**src/rtl/mem_block_engine.sv**
```systemverilog
// -----------------------------------------------------------------------------
// mem_block_engine
//
// Purpose:
//   Initiator on the data memory interface. A start pulse makes it walk a
//   block of words. In copy mode (mode=0) each word is read from the source
//   region and written to the destination region. In sum-only mode (mode=1)
//   the words are only read. Every word read is added into a wrapping
//   two's-complement 32-bit checksum.
//
// Ports:
//   clk, rst        clock (posedge) and synchronous active-high reset
//   start           begin an operation (sampled only when idle)
//   mode            0 = copy, 1 = sum-only
//   src_addr        first source word address
//   dst_addr        first destination word address (unused in sum-only)
//   len             number of words to process (0 is legal)
//   busy            operation in progress, including the done cycle
//   done            one-cycle completion pulse
//   sum             running checksum of words read
//   mem_rd/mem_wrt  memory strobes (registered, never both high)
//   mem_addr        memory word address (registered)
//   mem_datain      write data to memory (registered word buffer)
//   mem_dataout     read data from memory, valid at the posedge after mem_rd
// -----------------------------------------------------------------------------
module mem_block_engine #(
    parameter int ADDR_W = 32,
    parameter int DATA_W = 32,
    parameter int LEN_W  = 16
) (
    input  logic              clk,
    input  logic              rst,
    input  logic              start,
    input  logic              mode,
    input  logic [ADDR_W-1:0] src_addr,
    input  logic [ADDR_W-1:0] dst_addr,
    input  logic [LEN_W-1:0]  len,
    output logic              busy,
    output logic              done,
    output logic [DATA_W-1:0] sum,
    output logic              mem_rd,
    output logic              mem_wrt,
    output logic [ADDR_W-1:0] mem_addr,
    output logic [DATA_W-1:0] mem_datain,
    input  logic [DATA_W-1:0] mem_dataout
);

    typedef enum logic [1:0] {
        S_IDLE  = 2'd0,
        S_READ  = 2'd1,
        S_WRITE = 2'd2,
        S_DONE  = 2'd3
    } state_t;

    state_t            state_q, state_d;
    logic [ADDR_W-1:0] src_q, src_d;
    logic [ADDR_W-1:0] dst_q, dst_d;
    logic [LEN_W-1:0]  len_q, len_d;
    logic              mode_q, mode_d;
    logic [LEN_W-1:0]  cnt_q, cnt_d;
    logic              busy_q, busy_d;
    logic              done_q, done_d;
    logic [DATA_W-1:0] sum_q, sum_d;
    logic              rd_q, rd_d;
    logic              wrt_q, wrt_d;
    logic [ADDR_W-1:0] addr_q, addr_d;
    logic [DATA_W-1:0] datain_q, datain_d;

    logic [LEN_W-1:0]  cnt_inc_s;
    logic              last_word_s;

    assign busy       = busy_q;
    assign done       = done_q;
    assign sum        = sum_q;
    assign mem_rd     = rd_q;
    assign mem_wrt    = wrt_q;
    assign mem_addr   = addr_q;
    assign mem_datain = datain_q;

    // Counter increment and last-word detect; compared one bit wider so a
    // length of 65535 needs no special case.
    always_comb begin
        cnt_inc_s   = cnt_q + {{(LEN_W-1){1'b0}}, 1'b1};
        last_word_s = (({1'b0, cnt_q} + {{LEN_W{1'b0}}, 1'b1}) == {1'b0, len_q});
    end

    // Next-state and registered-output logic. Strobes default low so they are
    // high for exactly one cycle unless a state re-asserts them.
    always_comb begin
        state_d  = state_q;
        src_d    = src_q;
        dst_d    = dst_q;
        len_d    = len_q;
        mode_d   = mode_q;
        cnt_d    = cnt_q;
        busy_d   = busy_q;
        done_d   = 1'b0;
        sum_d    = sum_q;
        rd_d     = 1'b0;
        wrt_d    = 1'b0;
        addr_d   = addr_q;
        datain_d = datain_q;

        case (state_q)
            S_IDLE: begin
                // busy_q is still high during the done cycle; starts seen
                // then are treated as arriving while busy.
                busy_d = 1'b0;
                if (start && !busy_q) begin
                    src_d  = src_addr;
                    dst_d  = dst_addr;
                    len_d  = len;
                    mode_d = mode;
                    cnt_d  = {LEN_W{1'b0}};
                    sum_d  = {DATA_W{1'b0}};
                    busy_d = 1'b1;
                    if (len == {LEN_W{1'b0}}) begin
                        state_d = S_DONE;
                    end else begin
                        state_d = S_READ;
                        rd_d    = 1'b1;
                        addr_d  = src_addr;
                    end
                end else begin
                    state_d = S_IDLE;
                end
            end

            S_READ: begin
                // Read data for the address presented last cycle is valid now.
                sum_d    = sum_q + mem_dataout;
                datain_d = mem_dataout;
                if (!mode_q) begin
                    state_d = S_WRITE;
                    wrt_d   = 1'b1;
                    addr_d  = dst_q + ADDR_W'(cnt_q);
                end else begin
                    cnt_d = cnt_inc_s;
                    if (last_word_s) begin
                        state_d = S_DONE;
                    end else begin
                        state_d = S_READ;
                        rd_d    = 1'b1;
                        addr_d  = src_q + ADDR_W'(cnt_inc_s);
                    end
                end
            end

            S_WRITE: begin
                cnt_d = cnt_inc_s;
                if (last_word_s) begin
                    state_d = S_DONE;
                end else begin
                    state_d = S_READ;
                    rd_d    = 1'b1;
                    addr_d  = src_q + ADDR_W'(cnt_inc_s);
                end
            end

            S_DONE: begin
                done_d  = 1'b1;
                busy_d  = 1'b1;
                state_d = S_IDLE;
            end

            default: begin
                state_d = S_IDLE;
                busy_d  = 1'b0;
            end
        endcase
    end

    // State and output registers; reset clears strobes before the memory's
    // negedge so an aborted write never lands.
    always_ff @(posedge clk) begin
        if (rst) begin
            state_q  <= S_IDLE;
            src_q    <= {ADDR_W{1'b0}};
            dst_q    <= {ADDR_W{1'b0}};
            len_q    <= {LEN_W{1'b0}};
            mode_q   <= 1'b0;
            cnt_q    <= {LEN_W{1'b0}};
            busy_q   <= 1'b0;
            done_q   <= 1'b0;
            sum_q    <= {DATA_W{1'b0}};
            rd_q     <= 1'b0;
            wrt_q    <= 1'b0;
            addr_q   <= {ADDR_W{1'b0}};
            datain_q <= {DATA_W{1'b0}};
        end else begin
            state_q  <= state_d;
            src_q    <= src_d;
            dst_q    <= dst_d;
            len_q    <= len_d;
            mode_q   <= mode_d;
            cnt_q    <= cnt_d;
            busy_q   <= busy_d;
            done_q   <= done_d;
            sum_q    <= sum_d;
            rd_q     <= rd_d;
            wrt_q    <= wrt_d;
            addr_q   <= addr_d;
            datain_q <= datain_d;
        end
    end

endmodule

```
**config.mk**
```make
export PLATFORM = ihp-sg13g2
export DESIGN_NAME = mem_block_engine
export DESIGN_NICKNAME = d
export VERILOG_FILES = /design/src/rtl/mem_block_engine.sv
export SDC_FILE = /design/constraint.sdc
export NUM_CORES = 1
export LEC_CHECK = 0
export BUFFER_PORTS_ARGS = -buffer_cell sg13g2_buf_4
export CORE_AREA = 20 20 270 273
export CTS_CLUSTER_SIZE = 7
export DETAILED_ROUTE_END_ITERATION = 12
export DIE_AREA = 0 0 290 293
export GPL_TIMING_DRIVEN = 0
export PLACE_DENSITY = 0.69
export SYNTH_ARGS = -nofsm -noshare
export SYNTH_HDL_FRONTEND = slang
export SYNTH_SLANG_ARGS = --single-unit
export TNS_END_PERCENT = 100
```
**constraint.sdc**
```tcl
create_clock -name clk -period 2 [get_ports clk]
set_input_delay 0.1 -clock clk [delete_from_list [all_inputs] [get_ports clk]]
set_output_delay 0.1 -clock clk [all_outputs]
set_load 0.005 [all_outputs]
```
==> summary.md, run 1 <==
The run finished, with violations left. The depth of the most critical reg-to-reg path came out at 19. Setup repair after global routing could not meet its margin everywhere. The synthesized netlist devotes 25.98% of its cell area to simple gates. The length of the first detailed-routing pass in iterations is 5. By instance count, the cell type seen most on the critical path is buf_1. After detailed routing, the Metal3 layer carries 34960 um of wire.

Clock-pin slew was measured on the worst setup and hold paths at 0.03 ns. The fraction of synthesized area in multiplexers works out to 0.7535%. The worst setup path is captured at a register.

The share of the Yosys chip area taken by registers is 36.81%. The routed layout has 17170 vias. In the routed design, unresolved DRC markers number 0.

The dominant combinational cell family by area after synthesis was simple AND/OR/NAND/NOR gates. The run gives 2965 as the final layout net count. The class of the most critical hold timing path was in2reg. Registers take 9780 um2. The reg2reg setup slack was -0.64 ns.

216 I/O pins were placed. For the pin with the worst max-slew slack, the measured transition is 0.4128 ns. The tools report the area of the core as 62270 um2. Worst reg2reg path endpoint: mem_addr[21]$_SDFFE_PP0P_. The maximum clock rate is 379.5 MHz. The critical path is of the reg2reg type. For the worst setup path, the data required time is 2.25 ns. The logs give 120800 um for the wire length of the first global-routing pass and 2.89 ns for the arrival time of the worst setup path. Leaving out fill and tap cells, the most frequent cell in the layout is buf_1. The tools report the number of global-route vias before repair as 16520. The setup clock skew after layout is 0.007425 ns.

The static leakage is 1807 nW, and the total global routing overflow is 0. The netlist uses 37 different library cells. Across the VDD grid, the largest voltage drop is 8.099 mV. In the routed layout, each cell is associated on average with a via count of 6.016. The later pin in the worst-skew pair is clocked with a latency of 0.39 ns.

Counting the buffers created by CTS gives 49. The synthesized netlist devotes 6.741% of its cell area to XOR and XNOR gates. Final-report hold violation count: 0. The detailed router finished its first iteration with 1221 violations. The total die area was 84970 um2. In this design, the stage delay of the slowest critical-path cell is 0.21 ns. During tapcell insertion the tool placed 0 well taps. The share of the synthesized area in compound gates (AO/OA/AOI/OAI) came out at 19.80%. For the deepest clock path buffer count, the log shows 3. The number of antenna violations at the first check in global routing was 0; the synthesized area per cell was 13.19 um2. For the number of max-fanout violations in the final report, the log shows 1. In this run the tool buffered the top-level ports with 185 buffer cells. The cell area that synthesis handed to floorplanning was 26490 um2. Leaving out fill and tap cells, the most frequent cells in the layout are buf_1 (455), nand2_1 (304), tiehi (199). Walking the worst path, the cells encountered are buf_8 > buf_1 > buf_1 > o21ai_1 > a22oi_1 > a221oi_1 > nor3_2 > nand4_1 > nand3_1 > buf_2 > nand3_1 > a221oi_1 > buf_1 > nor4_2 > buf_8 > buf_16 > or4_1 > a21o_1 > o21ai_1.

After detailed placement, the design holds a cell count of 2503. After synthesis the netlist holds a flip-flop and latch count of 199. The signed area change from the synthesized netlist to the final layout was 42.78%. Setup violations remaining at the end of the flow were counted as 41.

The clock net in this run drives a total of 199 sinks. The headroom to the max-slew limit was 83.54%. The worst register-to-register path begins at cnt_q[0]$_SDFFE_PP0P_. Across every metal layer, demand over resource in global routing totals 12.35%.

The total Metal4 wirelength after detailed routing was 7381 um; the number of antenna repair diodes was 0. Signal routing reaches up to Metal5. In this run the remaining antenna-violating nets after routing total 0. In the synthesized netlist, the number of instances is 2008. The final reports fail on fanout limit, setup timing.

Once detailed placement completed, the half-perimeter wirelength came to 62710 um. After the flow finishes, the layout carries non-filler instances totaling 2854. Entering global routing, the biggest net connects 17 pins. After detailed routing, the wire length on Metal2 is 39640 um.

The worst setup path is launched from a register. The initial utilization of the core area, before any placement, comes to 42.54%. For the number of pins exceeding their max-slew limit in the final report, the log shows 0. The horizontal die dimension was 290 um; the wire length after detailed routing was 82240 um. The filler cells instantiated in the layout total 3315. The minimum clock period after layout came out at 2.635 ns. The root buffer cell chosen for the clock tree is buf_8. After routing the design area is 37820 um2. Among all flip-flop cells after synthesis, the most frequent one is dfrbpq_1. The slowest cell on the critical path is nand4_1.

The worst hold path begins at mem_dataout[9]. The die is 293 um tall. The floorplan has 66 rows. The number of cells on the worst hold path is 4. At the end of routability-driven placement, the weighted congestion stood at 0.5541. In this run the worst path has a maximum fanout of 8.

The endpoint of the worst hold-timing path was sum[9]$_SDFFE_PP0P_. The share of post-route cells with drive strength above 1 was 16.68%; the number of H-tree branching levels was 5. TritonCTS built the clock tree. The smallest setup slack after layout is -0.6352 ns.

Summing all multi-input logic gate instances after layout gives 14590 um2. The cell area power density works out to 319.9 nW/um2. Summing all placed instances gives a cell area of 31550 um2.

Dividing the detail-routed wire length by the instance count gives 28.81 um. The tool flagged a number of max-cap violations equal to 0. The final critical path takes up 131.8% of the cycle.

The count of yosys warnings during synthesis came out at 1.
-- cell type report --
cell class                      count  area share [%]
Timing Repair Buffer              619           20.60
Sequential cell                   199           25.86
Multi-Input combinational cell   1466           38.58
Clock inverter                      7          0.1007
Clock buffer                       49           3.977
Buffer                            246           6.021
Inverter                           69           1.041
Tie cell                          199           3.819
-- worst max-delay path: cells and delay by family (launching register included) --
| kind | cells | cell delay, ns |
|---|---|---|
| and+or+nand+nor | 6 | 0.89 |
| AOI/OAI and AO/OA | 6 | 0.81 |
| buffers and inverters | 7 | 0.62 |
| DFF | 1 | 0.19 |
-- Yosys cell counts (all sizes together) (10+ instances only) --
library cell  instances  area share [%]
buf                 273             8.5
nor2                168             4.6
nand3b               10            0.48
inv                  69             1.4
and3                 14            0.67
a22oi                49             2.0
o21ai               193             6.6
mux2                 11            0.75
nor4                 23             1.2
a21o                 21             1.0
and2                 40             1.4
xor2                 28             1.5
nor2b                13            0.45
nand2b               22            0.75
nor3                 39             1.4
nand4                33             1.4
or4                  15            0.82
nand3                46             1.6
xnor2                95             5.2
a21oi               225             7.8
or3                  13            0.62
or2                  33             1.1
and4                 15            0.82
dfrbpq              199              37
nand2               316             8.7
a221oi               44             2.4
-- metrics by stage --
| stage | total power (W) | hold WS (ns) | setup TNS [ns] | util, % | setup WS (ns) |
|---|---|---|---|---|---|
| 2_1_floorplan | 0.007084 | 0.2058 | -1.369 | - | -0.1569 |
| 3_3_place_gp | 0.007886 | 0.2708 | -17.84 | 49.36 | -0.6131 |
| 3_5_place_dp | 0.008046 | 0.2740 | -38.04 | 50.67 | -1.177 |
| 4_1_cts | 0.01199 | 0.02576 | -15.06 | 59.07 | -0.5131 |
| 5_1_grt | 0.01253 | 0.05810 | -24.67 | 60.73 | -0.7738 |
| 6_report | 0.01210 | 0.06842 | -18.19 | 60.73 | -0.6352 |
-- report_power, final --
group / internal (W) / switching (W)
sequential: 0.00582 / 0.000167
combinational: 0.00106 / 0.00134
clock: 0.00239 / 0.00131
total: 0.00928 / 0.00282
-- cells by family (layout without fill, tap and decap cells) --
| family | after synthesis | after routing |
|---|---|---|
| buffers and inverters | 342 | 990 |
| AND/OR/NAND/NOR | 800 | 800 |
| AO/OA/AOI/OAI | 532 | 532 |
| multiplexers | 11 | 11 |
| XOR/XNOR | 123 | 123 |
| flip-flops | 199 | 199 |
| other | 1 | 199 |
-- registers in the layout (all words and copies together), names as in the netlist --
name and cells:
src_q 32, mem_wrt 1, mem_datain 32, mem_rd 1, cnt_q 16, mode_q 1
done 1, state_q 2, sum 32, dst_q 32, busy 1, len_q 16
mem_addr 32
-- metal layers --
metal	global-route usage (%)	up-vias
Metal4	1.331	28
Metal5	0	-
Metal2	30.73	7798
Metal1	-	8431
Metal3	18.82	914
-- worst max-delay path by stage --
stage	slack, ns	start	cells after the start	endpoint
2_1_floorplan	-0.16	cnt_q[0]$_SDFFE_PP0P_	18	mem_addr[28]$_SDFFE_PP0P_
3_3_place_gp	-0.61	dst_q[1]$_SDFFE_PP0P_	17	mem_addr[28]$_SDFFE_PP0P_
3_5_place_dp	-1.18	cnt_q[7]$_SDFFE_PP0P_	21	mem_addr[21]$_SDFFE_PP0P_
4_1_cts	-0.51	cnt_q[0]$_SDFFE_PP0P_	20	mem_addr[14]$_SDFFE_PP0P_
5_1_grt	-0.77	cnt_q[0]$_SDFFE_PP0P_	21	mem_addr[29]$_SDFFE_PP0P_
6_report	-0.64	cnt_q[0]$_SDFFE_PP0P_	19	mem_addr[21]$_SDFFE_PP0P_
-- timing repair --
item,in CTS,in global routing
endpoints found under the hold margin,119,0
setup buffers,165,76
setup endpoints to repair,54,72
hold buffers,113,0
gates resized for setup,154,114
pin swaps,125,140
No activity file was read; power rests on OpenSTA's default activity.
==> run 2, diff against run 1 <==
ABC_AREA = 1   (was unset)
CORE_AREA = 20 20 249 252   (was 20 20 270 273)
DIE_AREA = 0 0 269 272   (was 0 0 290 293)
PLACE_DENSITY = 0.7   (was 0.69)
==> run 2 against run 1 <==
Largest power group unchanged. Cell area shrank 10%. Highest routed layer unchanged. Critical endpoint is now mem_addr[29]$_SDFFE_PP0P_. Power grew 4.1%. The run still ends with fanout limit, setup timing unresolved. Die area shrank 14%. Critical path type unchanged.
==> summary.md, run 2 <==
The flow ran to the end, but the final reports show violations. The final reports fail on fanout limit, setup timing. The logs give 19.36% (+0.54 points) for the Metal3 track demand over resource in global routing and 2727 (-8.0%) for the final layout net count. The total number of placement rows came out at 60 (-9.1%). The run gives 1 (unchanged) as the count of yosys warnings during synthesis.

The source-to-sink clock delay at the later pin of the worst-skew pair was 0.38 ns (about the same); the number of design rule violations left after detail routing was 0 (unchanged). The top cell type by total area after synthesis was dfrbpq_1. Area of the core: 51820 um2 (-17%). The initial cell density of the core is 42.87% (+0.33 points), and the horizontal die dimension is 269 um (-7.2%).

The smallest setup slack after layout came out at -1.141 ns (-0.5056 ns). The final instance area is 33940 um2 (-10%), and the synthesized area per cell is 13.38 um2 (+1.4%). The post-detailed-placement cell area came out at 27670 um2 (-12%). For the number of pins exceeding their max-slew limit in the final report, the log shows 0 (unchanged).

The tools report the number of buffers created by CTS as 49 (unchanged). The number of failing setup endpoints in the final timing report is 55 (+34%). The switching part of the total power is 23.98% (+0.69 points). The number of max-fanout violations in the final report came out at 1 (unchanged). Number of antenna violations at the first check in global routing: 0 (unchanged).

The net switching power was 0.003019 W (+7.1%). The largest individual stage delay along the critical path comes from the cell dfrbpq_2. The static leakage is 1391 nW (-23%), and the pre-CTS setup slack is -1.339 ns (-0.1625 ns). The accumulated negative setup slack is -42.32 ns (-24.13 ns), and the pin slew with the least headroom to its limit is 0.3590 ns (-0.05380 ns).

The share of power burned in the clock network came out at 29.6% (-1.0 points). The total power consumption of the routed design came out at 0.01259 W (+4.1%). In the layout the commonest cells are buf_1 (401), inv_1 (251), buf_4 (218). Minimum clock period after layout: 3.141 ns (+0.5056 ns). The number of antenna repair diodes was 0 (unchanged); the layout filler cell count was 2547 (-23%). The Metal4 track utilization from global routing was 1.678% (+0.35 points); the total global routing overflow was 0 (unchanged). The final-report hold violation count came out at 0 (unchanged). The final antenna-violating net count was 0 (unchanged). The count of buffers inserted at the top-level ports was 214 (+16%).

For the last weighted congestion value of the routability-driven placer, the log shows 0.5679 (+2.5%). The tools report the cell at the root of the clock tree as buf_8. The run gives 9760 um2 (-0.20%) as the sequential cell area in the final layout. The number of different library cells in the post-synthesis netlist was 36 (-2.7%).

The class of the most critical hold timing path was in2reg. The tools report the I/O pin count as 216 (unchanged). Synthesized instance count: 1660 (-17%). TritonCTS sink count: 199 (unchanged). In this design, the critical path's most frequently occurring cell is nand2_2. The headroom to the max-slew limit was 85.68% (+2.1 points); the share of the synthesized area in the top cell type was 43.89% (+7.1 points).

The mean number of vias per cell is 5.706 (-5.2%). Metal2 track demand over resource in global routing: 32.28% (+1.5 points). The final non-filler cell total was 2617 (-8.3%); the highest net fanout along the worst path was 5 (-3). The worst IR drop on VDD was 15.93 mV (+97%). Most frequent standard cell in the layout excluding fill and tap cells: buf_1. Depth of the most critical reg-to-reg path: 32 (+13). Sorting the synthesized cells by area gives the leading types as dfrbpq_1 (44%), a21oi_1 (9.7%), o21ai_1 (8.1%). The cell area power density was 370.9 nW/um2 (+16%).

The number of global-route vias before repair came out at 14950 (-9.5%). For the half-perimeter wire length after placement, the log shows 50700 um (-19%). TritonCTS built the clock tree. In the synthesized netlist, the cells that appear most often are inv_1 (249), a21oi_1 (238), nand2_1 (231). The worst register-to-register path ends at mem_addr[29]$_SDFFE_PP0P_. The number of H-tree branching levels is 5 (unchanged).

The logs give 17 (unchanged) for the largest net degree at the start of global routing and 43.89% (+7.1 points) for the share of the yosys chip area belonging to registers. Clock slew seen by the registers of the worst setup and hold paths: 0.03 ns (about the same). The tools report the capturing instance or port of the critical path as mem_addr[29]$_SDFFE_PP0P_. The tools report the maximum clock rate as 318.4 MHz (-16%).

The delay of the slowest cell on the worst path works out to 0.20 ns (about the same). For the multi-input gate area in the final layout, the log shows 10750 um2 (-26%). Among all flip-flop cells after synthesis, the most frequent one is dfrbpq_1.

Category of the worst setup path launch point: a register. The tools report the wire length of the first global-routing pass as 108200 um (-10%). The run gives 0.009567 W (+3.1%) as the internal power. The number of register bits inferred by synthesis was 199 (unchanged); the length of the first detailed-routing pass in iterations was 4 (-1). The mean routed wirelength per cell is 27.39 um (-4.9%). The worst setup path is captured at a register. The share of post-route cells with drive strength above 1 was 18.76% (+2.1 points). The routed via count came out at 14930 (-13%). The initial DRC count was 1057 (-13%); the deepest clock path buffer count was 3 (unchanged).

The logs give 3.39 ns (+0.50 ns) for the arrival time of the worst setup path and 71670 um (-13%) for the wire length after detailed routing. The total die area was 73170 um2 (-14%). The signed area change from the synthesized netlist to the final layout came out at 52.79%.

The run gives 0 (unchanged) as the number of tap cells inserted. Setup repair after global routing could not meet its margin everywhere. The tools report the setup clock skew after layout as 0.01057 ns (+0.003140 ns). The max-capacitance violation count was 0 (unchanged).

The logs give 22210 um2 (-16%) for the summed instance area of the synthesized netlist and 12.94% (+0.58 points) for the aggregate global-route resource usage. The leading cell type by number of instances after synthesis was inv_1. The final period utilization works out to 157.0% (+25 points). The most critical setup path has its startpoint at cnt_q[1]$_SDFFE_PP0P_. The tools report the startpoint of the most critical register-to-register path as cnt_q[1]$_SDFFE_PP0P_.

The y dimension of the die was 272 um (-7.2%); the part of the power in registers was 49.9% (+0.4 points). The type of the worst setup path is reg2reg. The combinational share of power was 20.5% (+0.6 points); the reg2reg setup slack was -1.14 ns (-0.51 ns). Cell count after placement: 2148 (-14%). For the required time at the worst-slack endpoint, the log shows 2.25 ns (about the same). Most utilized layer in the global route result: Metal2.
## run 2: cell count changes in the layout (fill, tap and decap cells not counted), moves of 25 or more
cell,delta
or2_1,-29
nand2_1,-122
buf_1,-54
inv_1,+177
buf_4,+25
and2_1,-28
nand2_2,+52
a22oi_1,-33
xnor2_1,-40
## run 2: what timing repair did
action,CTS,global route
cloned,0,0
pin swaps,68,72
hold buffers,114,0
setup buffers,395,53
endpoints found under the setup margin,60,72
hold endpoints to repair,134,0
gates resized for setup,75,72
## run 2: worst min path at each step
stage	end	startpoint	slack [ns]	cells past startpoint
floorplan	mem_datain[31]$_SDFFE_PP0P_	mem_dataout[31]	0.20	2
global placement	mem_datain[31]$_SDFFE_PP0P_	mem_dataout[31]	0.27	3
detailed placement	mem_datain[4]$_SDFFE_PP0P_	mem_dataout[4]	0.27	3
CTS	sum[2]$_SDFFE_PP0P_	mem_dataout[2]	0.04	4
global route	sum[2]$_SDFFE_PP0P_	mem_dataout[2]	0.08	4
finish	sum[2]$_SDFFE_PP0P_	mem_dataout[2]	0.10	4
## run 2: kinds of logic (layout without fill, tap and decap cells)
| kind of cell | Yosys count | in the layout | synth area share, % |
|---|---|---|---|
| AOI/OAI and AO/OA | 504 | 504 | 21.94 |
| xor gates and xnor gates | 67 | 67 | 4.378 |
| buffers and inverters | 346 | 1105 | 9.843 |
| DFF | 199 | 199 | 43.89 |
| other | 1 | 199 | 0.03267 |
| and+or+nand+nor | 543 | 543 | 19.92 |
## run 2: area by class of cell
cell class	count	share of cell area, %
Multi-Input combinational cell	1114	31.67
Tie cell	199	4.255
Clock buffer	50	4.453
Sequential cell	199	28.76
Buffer	83	2.507
Inverter	260	4.287
Timing Repair Buffer	705	23.95
Clock inverter	7	0.1123
## run 2: power groups by stage
stage / combinational, W / sequential (W) / clock, W
floorplan: 0.00114 / 0.00626 / 0
global placement: 0.00204 / 0.00631 / 0
detailed placement: 0.00220 / 0.00632 / 0
CTS: 0.00250 / 0.00627 / 0.00374
global route: 0.00281 / 0.00631 / 0.00394
finish: 0.00258 / 0.00628 / 0.00373
## run 2: critical path: cells and delay by family (launching register included)
kind / cells / cell delay, ns
AO/OA/AOI/OAI: 2 / 0.15
XOR/XNOR: 1 / 0.12
buffers and inverters: 5 / 0.51
flip-flops: 1 / 0.20
AND/OR/NAND/NOR: 24 / 2.04
## run 2: per-stage QoR
| step | utilization (%) | hold slack [ns] |
|---|---|---|
| floorplan | - | 0.1986 |
| global placement | 52.34 | 0.2715 |
| detailed placement | 53.40 | 0.2750 |
| CTS | 66.13 | 0.04170 |
| global route | 65.50 | 0.08182 |
| finish | 65.50 | 0.1029 |
## run 2: per-layer routing
metal | routed length, um | share of wire, %
Metal5 | 144 | 0.20
Metal4 | 5995 | 8.4
Metal3 | 30340 | 42
Metal2 | 35190 | 49
==> run 3, diff against run 2 <==
SKIP_CTS_REPAIR_TIMING = 1   (was unset)
==> run 3 against run 2 <==
Power shrank 0.90%. Non-clock buffer count shrank 185. Largest power group unchanged. The flow still finishes with violations (fanout limit, setup timing). Cell area shrank 4.3%. Sequential cell count is the same. Clock skew shrank 0.0024 ns. Wire length shrank 8.1%. Utilization shrank 2.8 points. Via count shrank 7.8%.
==> summary.md, run 3 (synthesis results as in run 2) <==
The logs give -1.22 ns (-0.08 ns) for the reg2reg setup slack and 13760 (-7.8%) for the routed via count. Cell area power density: 384.1 nW/um2 (+3.6%). The delay of the slowest cell on the worst path is 0.20 ns (about the same), and the initial cell density of the core is 42.87% (unchanged). The accumulated negative setup slack was -40.27 ns (+2.044 ns); the aggregate global-route resource usage was 10.92% (-2.0 points). The share of post-route cells with drive strength above 1 is 18.75% (about the same).

The number of global-route vias before repair is 12420 (-17%), and the wire length after detailed routing is 65840 um (-8.1%). In this run the worst hold path is classified as in2reg. The mean number of vias per cell is 5.660 (-0.81%), and the post-detailed-placement cell area is 27670 um2 (unchanged). The run gives 52 (-5.5%) as the number of failing setup endpoints in the final timing report. Final antenna-violating net count: 0 (unchanged). The tools report the total global routing overflow as 0 (unchanged).

The I/O pin count was 216 (unchanged). The initial DRC count is 888 (-16%), and the source-to-sink clock delay at the later pin of the worst-skew pair is 0.38 ns (about the same). In the layout the commonest cells are inv_1 (252), buf_1 (233), buf_4 (219).

The number of antenna repair diodes was 0 (unchanged); the layout filler cell count was 2683 (+5.3%). Worst reg2reg path endpoint: mem_addr[30]$_SDFFE_PP0P_. For hold timing, the worst endpoint is src_q[31]$_SDFFE_PP0P_. The number of cells on the worst hold path came out at 4 (unchanged).

The static leakage came out at 1456 nW (+4.7%). The tools report the required time at the worst-slack endpoint as 2.24 ns (about the same). The tools report the TritonCTS sink count as 199 (unchanged).

The final core area utilization was 62.68% (-2.8 points); the pin slew with the least headroom to its limit was 0.3575 ns (-0.001471 ns). The tools report the cell count after placement as 2148 (unchanged). Setup repair after global routing could not meet its margin everywhere. The logs give 0 (unchanged) for the number of tap cells inserted and -1.221 ns (-0.08040 ns) for the smallest setup slack after layout. The horizontal die dimension works out to 269 um (unchanged). The cell seen most often among critical-path stages is nand2_2.

The logs give 2542 (-6.8%) for the final layout net count and 310.4 MHz (-2.5%) for the maximum clock rate. The last weighted congestion value of the routability-driven placer is 0.5679 (unchanged). The number of antenna violations at the first check in global routing was 0 (unchanged). The count of buffers inserted at the top-level ports is 214 (unchanged).

The largest net degree at the start of global routing came out at 17 (unchanged). The tools report the headroom to the max-slew limit as 85.74% (about the same). The critical path is of the reg2reg type. Y dimension of the die: 272 um (unchanged). The setup clock skew after layout came out at 0.008183 ns (-0.002383 ns). The final non-filler cell total is 2432 (-7.1%). TritonCTS built the clock tree. The final-report hold violation count is 0 (unchanged). The number of max-fanout violations in the final report is 1 (unchanged). The signed area change from the synthesized netlist to the final layout is 46.22%, and the depth of the most critical reg-to-reg path is 32 (unchanged). The number of buffers created by CTS is 49 (unchanged), and the mean routed wirelength per cell is 27.07 um (-1.2%). For the length of the first detailed-routing pass in iterations, the log shows 5 (+1).

The final reports fail on fanout limit, setup timing. The final period utilization came out at 161.1% (+4.0 points). STA classifies the critical path endpoint as a register. The number of pins exceeding their max-slew limit in the final report was 0 (unchanged). Number of design rule violations left after detail routing: 0 (unchanged).

The kind of cell with the highest combined delay along the critical path is simple AND/OR/NAND/NOR gates. The most frequent standard cell in the layout excluding fill and tap cells was inv_1. The tools report the number of H-tree branching levels as 5 (unchanged). The highest net fanout along the worst path came out at 4 (-1). The flow ran to the end, but the final reports show violations. The startpoint identified for the worst hold timing path is src_addr[31].

The tools report the total die area as 73170 um2 (unchanged). The startpoint of the most critical register-to-register path is cnt_q[1]$_SDFFE_PP0P_. The run gives 50700 um (unchanged) as the half-perimeter wire length after placement.

For the deepest clock path buffer count, the log shows 3 (unchanged). The worst IR drop on VDD was 13.67 mV (-14%). The arrival time of the worst setup path is 3.46 ns (+0.07 ns). On the critical path, the stage with the largest delay is an instance of dfrbpq_2. The clock slew seen by the registers of the worst setup and hold paths works out to 0.03 ns (about the same). The wire length of the first global-routing pass was 90490 um (-16%). The area of the core is 51820 um2 (unchanged). STA classifies the critical path startpoint as a register. The tools report the total number of placement rows as 60 (unchanged). Cell at the root of the clock tree: buf_8.

The max-capacitance violation count was 0 (unchanged); the minimum clock period after layout was 3.221 ns (+0.08040 ns). The tools report the final instance area as 32480 um2 (-4.3%). The count of buffer and inverter cells on the critical path works out to 4 (-1).
==> run 3: cell count changes in the layout (fill, tap and decap cells not counted), sizes merged <==
cell | previous run | this run
buf | 724 | 540
dlygate4sd3 | 114 | 113
==> run 3: layer usage <==
| layer | wire (um) | vias up | track usage, % |
|---|---|---|---|
| Metal1 | - | 6932 | - |
| Metal2 | 32930 | 6282 | 26.60 |
| Metal3 | 28960 | 539 | 17.76 |
| Metal4 | 3893 | 11 | 0.3272 |
| Metal5 | 51 | - | 0 |
==> run 3: cell type report <==
class	instances	area, um2	area share (%)
Tie cell	199	1444	4.446
Multi-Input combinational cell	1114	10680	32.88
Timing Repair Buffer	518	6679	20.56
Buffer	85	919.9	2.832
Clock inverter	7	38.10	0.1173
Inverter	260	1453	4.474
Sequential cell	199	9756	30.04
Clock buffer	50	1511	4.653
==> run 3: through the flow <==
step | hold WS, ns | setup WS [ns] | power [W]
floorplan | 0.1986 | -0.6152 | 0.007401
global placement | 0.2715 | -1.270 | 0.008348
detailed placement | 0.2750 | -1.339 | 0.008520
CTS | -0.1402 | -1.359 | 0.01223
global route | 0.02332 | -1.464 | 0.01295
finish | 0.02204 | -1.221 | 0.01247
==> run 3: worst max-delay path by stage <==
stage,slack [ns],start,cells after the start,end
2_1_floorplan,-0.62,cnt_q[1]$_SDFFE_PP0P_,30,mem_addr[31]$_SDFFE_PP0P_
3_3_place_gp,-1.27,cnt_q[1]$_SDFFE_PP0P_,29,mem_addr[31]$_SDFFE_PP0P_
3_5_place_dp,-1.34,cnt_q[1]$_SDFFE_PP0P_,30,mem_addr[31]$_SDFFE_PP0P_
4_1_cts,-1.36,cnt_q[1]$_SDFFE_PP0P_,30,mem_addr[31]$_SDFFE_PP0P_
5_1_grt,-1.46,cnt_q[1]$_SDFFE_PP0P_,32,mem_addr[30]$_SDFFE_PP0P_
6_report,-1.22,cnt_q[1]$_SDFFE_PP0P_,32,mem_addr[30]$_SDFFE_PP0P_
==> run 3: worst register-to-register path: cells and delay by family, from the launching register on <==
family	cells	stage delay, ns
buffers and inverters	4	0.44
AND/OR/NAND/NOR	25	2.17
XOR/XNOR	1	0.13
AO/OA/AOI/OAI	2	0.17
flip-flops	1	0.20
==> run 3: power breakdown <==
part	switching (W)	total (W)	internal [W]
Clock	0.00132	0.00371	0.00239
Sequential	0.000226	0.00628	0.00605
Combinational	0.00140	0.00248	0.00108
Total	0.00295	0.0125	0.00953
